The PDK used here is IHP SG13G2 with a modified .lib file: the timing, capacitance and power values were changed, while the .lef, .gds and wire RC files are unchanged. All results below are for the modified .lib, and differ from what the original PDK gives.

<file path="src/rtl/uart_pkg.sv">
// Shared UART definitions: transmitter state encoding and the baud divisor helper.
package uart_pkg;

    typedef enum logic [2:0] {
        IDLE,
        START,
        DATA,
        PARITY,
        STOP
    } uart_tx_state_t;

    // Integer-truncated clock cycles per line bit; the receiver uses the same rounding.
    function automatic int clks_per_bit(input int clk_freq, input int baud);
        return clk_freq / baud;
    endfunction

endpackage

</file>
<file path="src/rtl/uart_baud_gen.sv">
// Free-running bit timer: one-cycle bit_tick every CLKS_PER_BIT cycles, restartable by clear.
module uart_baud_gen #(
    parameter int CLKS_PER_BIT = 868
) (
    input  logic clk,
    input  logic rst,
    input  logic clear,
    output logic bit_tick
);

    localparam int CNT_W = (CLKS_PER_BIT > 1) ? $clog2(CLKS_PER_BIT) : 1;
    localparam logic [CNT_W-1:0] LAST = CNT_W'(CLKS_PER_BIT - 1);

    logic [CNT_W-1:0] cnt;

    // Clearing on acceptance lines every bit boundary up with the start edge.
    always_ff @(posedge clk) begin
        if (rst || clear) begin
            cnt <= '0;
        end else if (cnt == LAST) begin
            cnt <= '0;
        end else begin
            cnt <= cnt + CNT_W'(1);
        end
    end

    assign bit_tick = (cnt == LAST);

endmodule

</file>
<file path="src/rtl/uart_tx.sv">
// UART transmitter: parallel word in, start / data LSB first / [parity] / stop frame out on tx.
// Define UART_TX_PARITY_EN to insert an even-parity bit between the data and the stop bits.
module uart_tx
    import uart_pkg::*;
#(
    parameter int DATA_WIDTH = 8,
    parameter int CLK_FREQ   = 100_000_000,
    parameter int BAUD_RATE  = 115200,
    parameter int STOP_BITS  = 1
) (
    input  logic                  clk,
    input  logic                  rst,
    input  logic [DATA_WIDTH-1:0] data_in,
    input  logic                  valid,
    output logic                  ready,
    output logic                  tx,
    output logic                  done
);

    localparam int CLKS_PER_BIT = clks_per_bit(CLK_FREQ, BAUD_RATE);
    localparam int IDX_W = (DATA_WIDTH > 1) ? $clog2(DATA_WIDTH) : 1;
    localparam logic [IDX_W-1:0] LAST_DATA = IDX_W'(DATA_WIDTH - 1);
    localparam logic [IDX_W-1:0] LAST_STOP = IDX_W'(STOP_BITS - 1);

    if (STOP_BITS != 1 && STOP_BITS != 2) begin : g_bad_stop_bits
        $error("uart_tx: STOP_BITS must be 1 or 2, got %0d", STOP_BITS);
    end

    uart_tx_state_t        state, state_n;
    logic [DATA_WIDTH-1:0] shift, shift_n;
    logic [IDX_W-1:0]      idx, idx_n;
    logic                  tx_n, done_n, accept, bit_tick;
`ifdef UART_TX_PARITY_EN
    logic                  par, par_n;
`endif

    // Handshake: a word is taken on the rising edge where valid && ready; ready is high
    // only in IDLE, and valid while a frame is in flight is dropped rather than queued.
    assign ready  = (state == IDLE);
    assign accept = ready && valid;

    uart_baud_gen #(
        .CLKS_PER_BIT(CLKS_PER_BIT)
    ) u_baud (
        .clk     (clk),
        .rst     (rst),
        .clear   (accept),
        .bit_tick(bit_tick)
    );

    always_ff @(posedge clk) begin
        if (rst) begin
            state <= IDLE;
            shift <= '0;
            idx   <= '0;
            tx    <= 1'b1;
            done  <= 1'b0;
`ifdef UART_TX_PARITY_EN
            par   <= 1'b0;
`endif
        end else begin
            state <= state_n;
            shift <= shift_n;
            idx   <= idx_n;
            tx    <= tx_n;
            done  <= done_n;
`ifdef UART_TX_PARITY_EN
            par   <= par_n;
`endif
        end
    end

    always_comb begin
        state_n = state;
        shift_n = shift;
        idx_n   = idx;
        done_n  = 1'b0;
        tx_n    = 1'b1;
`ifdef UART_TX_PARITY_EN
        par_n   = par;
`endif
        case (state)
            IDLE: begin
                if (valid) begin
                    shift_n = data_in;
                    idx_n   = '0;
                    state_n = START;
`ifdef UART_TX_PARITY_EN
                    par_n   = ^data_in;
`endif
                end
            end
            START: begin
                if (bit_tick) state_n = DATA;
            end
            DATA: begin
                if (bit_tick) begin
                    shift_n = shift >> 1;
                    if (idx == LAST_DATA) begin
                        idx_n = '0;
`ifdef UART_TX_PARITY_EN
                        state_n = PARITY;
`else
                        state_n = STOP;
`endif
                    end else begin
                        idx_n = idx + IDX_W'(1);
                    end
                end
            end
`ifdef UART_TX_PARITY_EN
            PARITY: begin
                if (bit_tick) state_n = STOP;
            end
`endif
            STOP: begin
                // idx is reused here to count stop bits.
                if (bit_tick) begin
                    if (idx == LAST_STOP) begin
                        idx_n   = '0;
                        state_n = IDLE;
                        done_n  = 1'b1;
                    end else begin
                        idx_n = idx + IDX_W'(1);
                    end
                end
            end
            default: state_n = IDLE;
        endcase

        // tx is registered from the next state so the line changes on the same edge as the FSM.
        case (state_n)
            START:   tx_n = 1'b0;
            DATA:    tx_n = shift_n[0];
`ifdef UART_TX_PARITY_EN
            PARITY:  tx_n = par_n;
`endif
            default: tx_n = 1'b1;
        endcase
    end

endmodule

</file>
<file path="config.mk">
export PLATFORM = ihp-sg13g2
export DESIGN_NAME = uart_tx
export DESIGN_NICKNAME = d
export VERILOG_FILES = /design/src/rtl/uart_pkg.sv /design/src/rtl/uart_baud_gen.sv /design/src/rtl/uart_tx.sv
export SDC_FILE = /design/constraint.sdc
export NUM_CORES = 1
export LEC_CHECK = 0
export BUFFER_PORTS_ARGS = -buffer_cell sg13g2_buf_2
export CORE_UTILIZATION = 45
export CTS_BUF_LIST = sg13g2_buf_2 sg13g2_buf_4 sg13g2_buf_8
export CTS_CLUSTER_DIAMETER = 120
export DETAILED_ROUTE_END_ITERATION = 8
export LIB_FILES = /design/modified/sg13g2_stdcell_typ_1p20V_25C.lib
export PLACE_DENSITY = 0.75
export SLEW_MARGIN = 40
export SYNTH_ARGS = -nofsm -noshare
export SYNTH_HDL_FRONTEND = slang
export SYNTH_SLANG_ARGS = --single-unit
</file>
<file path="constraint.sdc">
create_clock -name clk -period 2.2 [get_ports clk]
set_clock_uncertainty 0.15 [all_clocks]
set_input_delay 0.44 -clock clk [delete_from_list [all_inputs] [get_ports clk]]
set_output_delay 0.44 -clock clk [all_outputs]
set_load 0.005 [all_outputs]
</file>
<file path="ihp-sg13g2_excerpts/config.mk">
# Some lines of ihp-sg13g2/config.mk
# A value set with ?= is a default, which the design's own settings replace.
export DONT_USE_CELLS += \
sg13g2_lgcp_1 \
sg13g2_sighold \
sg13g2_slgcp_1 \
sg13g2_dfrbp_2
export MIN_ROUTING_LAYER    ?= Metal2
export MAX_ROUTING_LAYER    ?= Metal5
</file>
<file path="ihp-sg13g2_excerpts/tech.lef">
# Some lines of ihp-sg13g2/lef/sg13g2_tech.lef
LAYER Metal1
  TYPE ROUTING ;
  DIRECTION HORIZONTAL ;
  PITCH 0.42 ;
  WIDTH 0.16 ;
END Metal1
LAYER Metal2
  TYPE ROUTING ;
  DIRECTION VERTICAL ;
  PITCH 0.48 ;
  WIDTH 0.20 ;
END Metal2
LAYER Metal3
  TYPE ROUTING ;
  DIRECTION HORIZONTAL ;
  PITCH 0.42 ;
  WIDTH 0.20 ;
END Metal3
LAYER Metal4
  TYPE ROUTING ;
  DIRECTION VERTICAL ;
  PITCH 0.48 ;
  WIDTH 0.20 ;
END Metal4
LAYER Metal5
  TYPE ROUTING ;
  DIRECTION HORIZONTAL ;
  PITCH 0.42 ;
  WIDTH 0.20 ;
END Metal5
# Some lines of ihp-sg13g2/lef/sg13g2_stdcell.lef
SITE CoreSite
  CLASS CORE ;
  SIZE 0.48 BY 3.78 ;
END CoreSite
</file>
<file path="ihp-sg13g2_excerpts/setRC.tcl">
# Some lines of ihp-sg13g2/setRC.tcl
# Resistance in kohm and capacitance in pF, per um of wire. Final timing uses extracted values instead.
set_layer_rc -layer Metal2 -resistance 2.53519E-03 -capacitance 1.69121E-04
set_layer_rc -layer Metal3 -resistance 1.54329E-03 -capacitance 1.82832E-04
set_layer_rc -layer Metal4 -resistance 6.31424E-04 -capacitance 1.66454E-04
set_layer_rc -layer Metal5 -resistance 6.84051E-04 -capacitance 8.57431E-05
set_wire_rc -signal -resistance 2.07259E-03 -capacitance 1.73072E-04
set_wire_rc -clock -resistance 2.48603E-03 -capacitance 1.44812E-04
</file>
<file path="ihp-sg13g2_excerpts/modified/cells.lib">
/* modified .lib (not the original values) */
/* An excerpt, not the whole library; the values are the modified ones that the flow read. It holds,
   for a selection of cell families, the type with the most total area after synthesis. It also
   covers part of the worst setup path after layout. Some of that path's arcs have their delay
   table, with only the index points near the path's slews and loads. The other tables are samples,
   cut to their first index points. Everything else is left out. */
/* /design/modified/sg13g2_stdcell_typ_1p20V_25C.lib (modified) */
library (sg13g2_stdcell_typ_1p20V_25C) {
  delay_model : table_lookup;
  capacitive_load_unit (1,pf);
  leakage_power_unit : "1pW";
  time_unit : "1ns";
  voltage_unit : "1V";
  nom_voltage : 1.2;
  power_lut_template (POWER_7x7ds1) {
    variable_1 : input_transition_time;
    variable_2 : total_output_net_capacitance;
  }
  lu_table_template (TIMING_DELAY_7x7ds1) {
    variable_1 : input_net_transition;
    variable_2 : total_output_net_capacitance;
  }
  power_lut_template (passive_POWER_7x1ds1) {
    variable_1 : input_transition_time;
  }
  cell (sg13g2_a21oi_1) {
    area : 9.072;
    cell_leakage_power : 82.4234;
    pin (Y) {
      direction : "output";
      function : "!((A1*A2)+B1)";
      internal_power () {
        related_pin : "B1";
        rise_power (POWER_7x7ds1) {
          index_1 ("0.0186, 0.0966, 0.174");
          index_2 ("0.001, 0.0234, 0.039");
          values ( \
            "0.00324103, 0.00388768, 0.00382803", \
            "0.00315512, 0.00352801, 0.00359743", \
            "0.00337768, 0.00341738, 0.00350338" \
          );
        }
      }
    }
    pin (A1) {
      direction : "input";
      capacitance : 0.00385782;
    }
    pin (A2) {
      direction : "input";
      capacitance : 0.00390335;
    }
    pin (B1) {
      direction : "input";
      capacitance : 0.00368421;
    }
  }
  cell (sg13g2_a21oi_2) {
    area : 14.5152;
    pin (Y) {
      direction : "output";
      function : "!((A1*A2)+B1)";
      timing () {
        related_pin : "A1";
        timing_sense : negative_unate;
        timing_type : combinational;
        cell_fall (TIMING_DELAY_7x7ds1) {
          index_1 ("0.174, 0.3294");
          index_2 ("0.001, 0.0468");
          values ( \
            "0.0734054, 0.193365", \
            "0.0945927, 0.246489" \
          );
        }
      }
    }
    pin (A1) {
      direction : "input";
      capacitance : 0.00744069;
    }
    pin (A2) {
      direction : "input";
      capacitance : 0.00778276;
    }
    pin (B1) {
      direction : "input";
      capacitance : 0.00721934;
    }
  }
  cell (sg13g2_and2_2) {
    area : 10.8864;
    pin (X) {
      direction : "output";
      function : "(A*B)";
      timing () {
        related_pin : "A";
        timing_sense : positive_unate;
        timing_type : combinational;
        cell_rise (TIMING_DELAY_7x7ds1) {
          index_1 ("0.0186, 0.0966, 0.174");
          index_2 ("0.001, 0.0468");
          values ( \
            "0.127225, 0.247856", \
            "0.183585, 0.305521", \
            "0.223924, 0.34881" \
          );
        }
      }
    }
    pin (A) {
      direction : "input";
      capacitance : 0.00253864;
    }
    pin (B) {
      direction : "input";
      capacitance : 0.00255322;
    }
  }
  cell (sg13g2_and3_1) {
    area : 12.7008;
    cell_leakage_power : 114.396;
    pin (X) {
      direction : "output";
      function : "(A*B*C)";
    }
    pin (A) {
      direction : "input";
      capacitance : 0.00253572;
    }
    pin (B) {
      direction : "input";
      capacitance : 0.00251441;
    }
    pin (C) {
      direction : "input";
      capacitance : 0.00252248;
    }
  }
  cell (sg13g2_and4_1) {
    area : 14.5152;
    pin (X) {
      direction : "output";
      function : "(A*B*C*D)";
      timing () {
        related_pin : "C";
        timing_sense : positive_unate;
        timing_type : combinational;
        cell_rise (TIMING_DELAY_7x7ds1) {
          index_1 ("0.0186, 0.0966");
          index_2 ("0.0234, 0.039");
          values ( \
            "0.339283, 0.409219", \
            "0.383608, 0.454038" \
          );
        }
      }
    }
    pin (A) {
      direction : "input";
      capacitance : 0.00236977;
    }
    pin (B) {
      direction : "input";
      capacitance : 0.00249579;
    }
    pin (C) {
      direction : "input";
      capacitance : 0.00249119;
    }
    pin (D) {
      direction : "input";
      capacitance : 0.00249915;
    }
  }
  cell (sg13g2_buf_2) {
    area : 9.072;
    cell_leakage_power : 99.8498;
    pin (X) {
      direction : "output";
      function : "A";
      timing () {
        related_pin : "A";
        timing_sense : positive_unate;
        timing_type : combinational;
        cell_rise (TIMING_DELAY_7x7ds1) {
          index_1 ("0.0186, 0.0966, 0.174");
          index_2 ("0.001, 0.0468, 0.078");
          values ( \
            "0.0678426, 0.152704, 0.20566", \
            "0.113145, 0.199315, 0.252212", \
            "0.142457, 0.230419, 0.283398" \
          );
        }
      }
    }
    pin (A) {
      direction : "input";
      capacitance : 0.00324788;
    }
  }
  cell (sg13g2_dfrbpq_1) {
    area : 48.9888;
    cell_leakage_power : 347.151;
    pin (Q) {
      direction : "output";
      function : "IQ";
      timing () {
        related_pin : "CLK";
        timing_sense : non_unate;
        timing_type : rising_edge;
        cell_rise (TIMING_DELAY_7x7ds1) {
          index_1 ("0.0186, 0.0966, 0.174");
          index_2 ("0.001, 0.0234");
          values ( \
            "0.175069, 0.248143", \
            "0.217149, 0.290866", \
            "0.245898, 0.31948" \
          );
        }
      }
    }
    pin (CLK) {
      direction : "input";
      capacitance : 0.00282507;
      internal_power () {
        rise_power (passive_POWER_7x1ds1) {
          index_1 ("0.0186, 0.0966, 0.174");
          values ( \
            "0.0181168, 0.0174832, 0.0175265" \
          );
        }
      }
    }
    pin (D) {
      direction : "input";
      capacitance : 0.00144801;
    }
    pin (RESET_B) {
      direction : "input";
      capacitance : 0.00518839;
    }
    ff (IQ,IQN) {
      clear : "RESET_B'";
      clocked_on : "CLK";
      next_state : "D";
    }
  }
  cell (sg13g2_inv_1) {
    area : 5.4432;
    cell_leakage_power : 45.3623;
    pin (Y) {
      direction : "output";
      function : "!(A)";
      timing () {
        related_pin : "A";
        timing_sense : negative_unate;
        timing_type : combinational;
        cell_rise (TIMING_DELAY_7x7ds1) {
          index_1 ("0.0186, 0.0966, 0.174");
          index_2 ("0.001, 0.0234");
          values ( \
            "0.0265285, 0.109517", \
            "0.0513851, 0.164319", \
            "0.0638025, 0.207729" \
          );
        }
      }
    }
    pin (A) {
      direction : "input";
      capacitance : 0.00243733;
    }
  }
  cell (sg13g2_nand2_1) {
    area : 7.2576;
    cell_leakage_power : 49.5598;
    pin (Y) {
      direction : "output";
      function : "!(A*B)";
      timing () {
        related_pin : "A";
        timing_sense : negative_unate;
        timing_type : combinational;
        cell_rise (TIMING_DELAY_7x7ds1) {
          index_1 ("0.0186, 0.0966");
          index_2 ("0.001, 0.0234");
          values ( \
            "0.0195375, 0.0746999", \
            "0.0375868, 0.111381" \
          );
        }
      }
      internal_power () {
        related_pin : "B";
        rise_power (POWER_7x7ds1) {
          index_1 ("0.0186, 0.0966, 0.174");
          index_2 ("0.001, 0.0234, 0.039");
          values ( \
            "0.0017647, 0.00189817, 0.00187584", \
            "0.00162669, 0.00177502, 0.00177972", \
            "0.00173194, 0.00171923, 0.0017528" \
          );
        }
      }
    }
    pin (A) {
      direction : "input";
      capacitance : 0.00239532;
    }
    pin (B) {
      direction : "input";
      capacitance : 0.00247184;
    }
  }
  cell (sg13g2_nor2_1) {
    area : 7.2576;
    cell_leakage_power : 82.0943;
    pin (Y) {
      direction : "output";
      function : "!(A+B)";
      timing () {
        related_pin : "A";
        timing_sense : negative_unate;
        timing_type : combinational;
        cell_rise (TIMING_DELAY_7x7ds1) {
          index_1 ("0.0186, 0.0966");
          index_2 ("0.001, 0.0234");
          values ( \
            "0.0360752, 0.148709", \
            "0.0564251, 0.175474" \
          );
        }
      }
    }
    pin (A) {
      direction : "input";
      capacitance : 0.00270621;
    }
    pin (B) {
      direction : "input";
      capacitance : 0.00259796;
    }
  }
  cell (sg13g2_o21ai_1) {
    area : 9.072;
    cell_leakage_power : 126.64;
    pin (Y) {
      direction : "output";
      function : "!((A1+A2)*B1)";
      timing () {
        related_pin : "A1";
        timing_sense : negative_unate;
        timing_type : combinational;
        cell_rise (TIMING_DELAY_7x7ds1) {
          index_1 ("0.0186, 0.0966, 0.174");
          index_2 ("0.001, 0.0234");
          values ( \
            "0.0768677, 0.257171", \
            "0.109651, 0.294437", \
            "0.130967, 0.32633" \
          );
        }
      }
    }
    pin (A1) {
      direction : "input";
      capacitance : 0.0034727;
    }
    pin (A2) {
      direction : "input";
      capacitance : 0.00344082;
    }
    pin (B1) {
      direction : "input";
      capacitance : 0.00330592;
    }
  }
  cell (sg13g2_or2_1) {
    area : 9.072;
    cell_leakage_power : 128.682;
    pin (X) {
      direction : "output";
      function : "(A+B)";
      timing () {
        related_pin : "A";
        timing_sense : positive_unate;
        timing_type : combinational;
        cell_rise (TIMING_DELAY_7x7ds1) {
          index_1 ("0.0186, 0.0966, 0.174");
          index_2 ("0.001, 0.0234, 0.039");
          values ( \
            "0.0546757, 0.118671, 0.160801", \
            "0.0907245, 0.155227, 0.197409", \
            "0.113972, 0.179318, 0.22146" \
          );
        }
      }
    }
    pin (A) {
      direction : "input";
      capacitance : 0.00214781;
    }
    pin (B) {
      direction : "input";
      capacitance : 0.00199849;
    }
  }
  cell (sg13g2_tiehi) {
    area : 7.2576;
    cell_leakage_power : 39.4849;
    pin (L_HI) {
      direction : "output";
      function : "1";
    }
  }
  cell (sg13g2_xnor2_1) {
    area : 14.5152;
    cell_leakage_power : 130.494;
    pin (Y) {
      direction : "output";
      function : "!(A^B)";
      timing () {
        related_pin : "A";
        timing_sense : non_unate;
        timing_type : combinational;
        cell_rise (TIMING_DELAY_7x7ds1) {
          index_1 ("0.0186, 0.0966, 0.174");
          index_2 ("0.001, 0.0234, 0.039");
          values ( \
            "0.0505884, 0.173366, 0.257003", \
            "0.0762022, 0.203282, 0.287257", \
            "0.0921139, 0.229121, 0.313822" \
          );
        }
      }
    }
    pin (A) {
      direction : "input";
      capacitance : 0.00528448;
    }
    pin (B) {
      direction : "input";
      capacitance : 0.00478301;
    }
  }
}
</file>
The following results are with the modified .lib, not the original.
### Yosys cells after proc, flatten, opt, wreduce, memory -nomap -nowiden

Cells that the tools add are included.

* bits in registers: 26
* input port bits: 11
* output and inout bits: 3

* add/subtract/negate cells: 2
* eq/ne operators: 10
* multiplexer cells: 18
* bitwise operators: 2
* reduce and logical (&&, ||, !) cells: 10

Operators by type and width (count)
* 3-bit two-way mux: 11
* 8-bit two-way mux: 2
* 8-bit one-hot mux with 2 select lines: 1
* 3-bit one-hot mux with 4 select lines: 1
* 10-bit by 1-bit adder with 10-bit output, second input constant: 1
* 10-bit == test, second input constant: 1
* 3-bit one-hot mux with 3 select lines: 1
* 3-bit by 1-bit == test with 1-bit output, second input constant: 2
* 3-bit by 2-bit == test with 1-bit output, second input constant: 2
* 3-bit == test, second input constant: 2
* 3-bit logical NOT: 2
* 2-bit inequality test, second input constant: 3
* 4-bit AND reduction: 1
* 3-bit by 1-bit adder with 3-bit output, second input constant: 1
* 3-bit AND reduction: 1
* 3-bit nonzero test: 1
* 3-bit OR reduction: 1
* 1-bit inverter: 2
* 1-bit one-hot mux with 2 select lines: 1
* 2-bit nonzero test: 1
* 2-bit OR reduction: 1
* 1-bit logical AND: 1
* 1-bit logical OR: 1
* 1-bit two-way mux: 1

### Logic depth before layout (Yosys ltp)

* depth in word-level cells: 6
* depth in mapped cells: 6

### By module

A second synthesis with hierarchy kept.

* cells, all modules: 150
* area total of the unflattened synthesis: 2494.4 um^2

Modules (own cells, without submodules)
* uart_tx: instances 1, cells an instance 94, area an instance 1529.2 um^2, sequential area each 783.8 um^2
* uart_baud_gen: instances 1, cells an instance 56, area an instance 965.3 um^2, sequential area each 489.9 um^2

### Worst setup path after synthesis

Ideal clock, no wire load.

* path type: reg-to-reg
* from: register u_baud.cnt[0]
* to: register tx
* setup time: 140 ps
* arrival: 1111 ps
* setup slack: 799 ps
* stages on the path, launching flop included: 7
* path buffers: 1
* period minus slack after synthesis: 1401 ps
* cells stage by stage: dfrbpq_1 and2_2 and4_1 buf_2 a21oi_2 a221oi_1 a21oi_1

* word-level cells in the longest chain between the ends: 5
* elaborated cells between the ends (all ways): 10
* classes of those cells: eq/ne (3); mux (7)

RTL lines
* from (decl): RTL line uart_baud_gen.sv:14 `logic [CNT_W-1:0] cnt;`
* from (signal assigned): RTL line uart_baud_gen.sv:23 `cnt <= cnt + CNT_W'(1);`
* 10-bit == test (*): RTL line uart_baud_gen.sv:27 `assign bit_tick = (cnt == LAST);`
* 3-bit two-way mux (on tied branches): RTL line uart_tx.sv:118, uart_tx.sv:94, uart_tx.sv:97
* 3-bit one-hot mux with 4 select lines: RTL line uart_tx.sv:82 `case (state)`
* 3-bit by 2-bit == test with 1-bit output or 3-bit by 1-bit == test with 1-bit output (tied branches): RTL line uart_tx.sv:132 `case (state_n)`
* 1-bit one-hot mux with 2 select lines (*): RTL line uart_tx.sv:132
* to (signal assigned): RTL line uart_tx.sv:65 `tx <= tx_n;`
* to (decl): RTL line uart_tx.sv:16 `output logic tx,`

Mark *: on every way between the ends. The rest lies on a longest branch, timed or not. The select of a mux whose other input is x is not followed.
A chain may end at the register's enable or synchronous reset.

### Worst setup path in the final report

Ends and elaborated chain as after synthesis.

### Cells and area after synthesis, for the excerpt's cell types

Cells by type
* dfrbpq_1: count 26, area 1273.7 um^2
* a21oi_1: count 14, area 127.0 um^2
* nand2_1: count 16, area 116.1 um^2
* nor2_1: count 16, area 116.1 um^2
* xnor2_1: count 6, area 87.1 um^2
* and3_1: count 3, area 38.1 um^2
* and4_1: count 2, area 29.0 um^2
* buf_2: count 3, area 27.2 um^2
* inv_1: count 5, area 27.2 um^2
* or2_1: count 3, area 27.2 um^2
* o21ai_1: count 2, area 18.1 um^2
* a21oi_2: count 1, area 14.5 um^2
* and2_2: count 1, area 10.9 um^2
* tiehi: count 1, area 7.3 um^2
* other types (15): count 38, area 429.7 um^2
* all cells: count 137, area 2349.3 um^2

### Worst setup path after layout, arc by arc

Loads are pin plus wire capacitance. Wire resistance can move a delay away from a plain table lookup.

* path type: reg-to-reg
* clock arrival at the launching flip-flop: 0.2513 ns

Arcs
* dfrbpq_1: timing arc CLK->Q, edge in and out rise->rise, wire delay to the input 0.0000 ns, input slew 0.0579 ns, fanout 4, load capacitance 0.0186 pF, cell delay 0.2538 ns
* and2_2: timing arc A->X, edge in and out rise->rise, wire delay to the input 0.0002 ns, input slew 0.0932 ns, fanout 4, load capacitance 0.0159 pF, cell delay 0.2206 ns
* and4_1: timing arc C->X, edge in and out rise->rise, wire delay to the input 0.0002 ns, input slew 0.0779 ns, fanout 6, load capacitance 0.0342 pF, cell delay 0.4210 ns
* a21oi_2: timing arc A1->Y, edge in and out rise->fall, wire delay to the input 0.0008 ns, input slew 0.2397 ns, fanout 8, load capacitance 0.0336 pF, cell delay 0.1768 ns
* a221oi_1: timing arc B1->Y, edge in and out fall->rise, wire delay to the input 0.0004 ns, input slew 0.1364 ns, fanout 2, load capacitance 0.0089 pF, cell delay 0.1870 ns
* a21oi_1: timing arc A2->Y, edge in and out rise->fall, wire delay to the input 0.0001 ns, input slew 0.1589 ns, fanout 1, load capacitance 0.0030 pF, cell delay 0.0892 ns

* arrival: 1.6014 ns
* data required time: 2.1708 ns
* setup slack: 0.5693 ns

The following results are with the modified .lib, not the original.
==> run summary <==
Status - finished clean
Area occupied by multi-input gates - 1010 µm²
GPL Wtd Cong - 0.509
Routed wire length - 3670 µm
Clock slew at reported path FFs - 0.06 ns
CTS Buf Count - 5
Core area - 4900 µm²
Router iterations before antenna repair - 4
Fin Hold WS - 0.180 ns
Worst Setup End Kind - flop
Syn Inst Count - 137
Hold buffers post-CTS - 0
Total number of yosys warnings - 1
Port Buffer Count - 13
Metal4 Usage GRT - 0%
Avg Inst Size Synth - 17.2 µm²
Post-synth top area share - 54.2%
Setup_tns - 0 ns
DP Area - 2640 µm²
Sequential cell area - 1270 µm²
FILL cells - 278
Final Instance Area - 2730 µm²
Die W - 107 µm
Site Rows - 18
Vias in the first global route - 1042
Synth cell types - 29
Metal3 usage - 6.88%
Cts repair resizes - 0
CTS sink cnt - 26
CTS tree - built
Yosys top cell by area - dfrbpq_1
Slew Viols, Final - 0
Slew margin rel. - 85.9%
Vias - 1003
Post-synthesis cell area - 2350 µm²
RSZ-0062 raised after global routing - false
Data required, critical path - 2.17 ns
GRT overflow - 0
WP data arrival - 1.60 ns
Avg WL per Cell - 20.3 µm
Layout cell share with drive strength beyond 1 - 12.7%
Initial Util - 48.0%
Final Hold Fails - 0
Tmin final - 1.63 ns
ANT cells - 0
Metal2 Use GR - 13.6%
CP cell instances - and2_2 -> and4_1 -> a21oi_2 -> a221oi_1 -> a21oi_1
Post-synthesis sequential area ratio - 54.2%
Worst-Skew Late Latency - 0.25 ns
Setup Viol. Count Final - 0
Clock buffer depth - 2
# DRC - 0
Max-fanout violation count - 0
Critical path launch point type - flop
Hold depth - 2
Pwr Density - 492 nW/µm²
Setup repair bufs after CTS - 0
Final ANT Viol Nets - 0
Total GRT Usage - 4.92%
Largest net degree at the start of global routing - 9
First-pass GRT wire length - 6110 µm
Vias per inst - 5.54
Root Buffer - buf_4
Max-Cap Viols - 0
DPL Wire Length - 2900 µm
H-Tree Depth - 2
Most frequent cells in the layout - dfrbpq_1, tiehi, nand2_1, nor2_1, buf_2
Crit Path Max Fanout - 8
Yosys reg bits - 26
Reg2reg path depth - 5
Initial DRC count - 96
Top cells by area, synth - dfrbpq_1, a21oi_1, nand2_1
Worst Path Class, Setup - flop to flop
Final core occ - 55.7%
Crit share post-route - 74.1%
Final #Nets - 192
Critical-path top delay cell - and4_1
# IOs - 14
Leakage power figure - 98.4 nW
Tapcell Cnt - 0
Die Footprint - 11500 µm²
Slew of the pin with the lowest slew margin - 0.354 ns
CP max stage delay - 0.42 ns
Die H - 107 µm
Initial antenna violation count - 0
Class of the worst hold path - flop to flop
VDD IR max - 0.00342 V
Area Growth Syn to Fin - 16.1%
Gr busiest metal - Metal2
Max Clk Rate - 613 MHz
kinds of logic (layout without fill, tap and decap cells):
kind of cell,count (synthesis),count (layout),synth area share [%]
DFF,26,26,54.2
xor gates and xnor gates,10,10,6.18
other,1,26,0.309
AOI/OAI and AO/OA,27,27,11.6
buffers and inverters,9,28,2.63
and+or+nand+nor,64,64,25.0
cell usage after synthesis:
| library cell | count |
|---|---|
| xor2_1 | 4 |
| or2_1 | 3 |
| buf_1 | 1 |
| or4_1 | 1 |
| nand3_1 | 3 |
| and2_1 | 2 |
| a22oi_1 | 8 |
| nand4_1 | 5 |
| and4_1 | 2 |
| nor4_2 | 1 |
| nand2b_1 | 2 |
| nor4_1 | 4 |
| buf_2 | 3 |
| nor3_1 | 2 |
| nor2_1 | 16 |
| a21oi_2 | 1 |
| o21ai_1 | 2 |
| and3_1 | 3 |
| xnor2_1 | 6 |
| tiehi | 1 |
| a221oi_1 | 1 |
| a21o_1 | 1 |
| or3_1 | 2 |
| nor2b_1 | 1 |
| a21oi_1 | 14 |
| inv_1 | 5 |
| nand2_1 | 16 |
| dfrbpq_1 | 26 |
| and2_2 | 1 |
through the flow:
stage,instances,total power (W),setup slack [ns]
finish,181,0.00134,0.569
global route,181,0.00137,0.474
CTS,181,0.00135,0.590
detailed placement,174,0.00114,0.613
global placement,174,0.00114,0.651
floorplan,162,0.00112,0.799
critical path, delay by kind of cell, from the launching register on:
| kind | cells | cell delay [ns] |
|---|---|---|
| AO/OA/AOI/OAI | 3 | 0.46 |
| AND/OR/NAND/NOR | 2 | 0.64 |
| flip-flops | 1 | 0.25 |
cell type report:
type                       instances  share of cell area, %
sequential                        26                   46.7
timing repair buffer              16                   5.12
clock buffer                       7                   3.33
tie                               26                   6.92
inverter                           5                  0.998
multi-input combinational        101                   36.9
sequential cells by signal, indices dropped and copies added, names as in the netlist:
| signal | count |
|---|---|
| done | 1 |
| idx | 3 |
| shift | 8 |
| state | 3 |
| tx | 1 |
| u_baud.cnt | 10 |
final timing paths:
check | from | endpoint | slack [ns]
setup / recovery | u_baud.cnt[0] | tx | 0.57
hold / removal | shift[4] | shift[4] | 0.18
setup reg to reg | u_baud.cnt[0] | tx | 0.57
hold reg to reg | shift[4] | shift[4] | 0.18
where the power goes:
part           switching, W  internal [W]
sequential       0.00000601       0.00107
clock              0.000102      0.000113
combinational     0.0000291     0.0000213
per-layer routing:
layer	share of wire (%)	wire, µm	vias to the layer above
Metal5	0	0	-
Metal2	58	2140	417
Metal4	2.8	104	0
Metal3	39	1430	21
Metal1	-	-	565
Power figures use the tool's default switching activity.
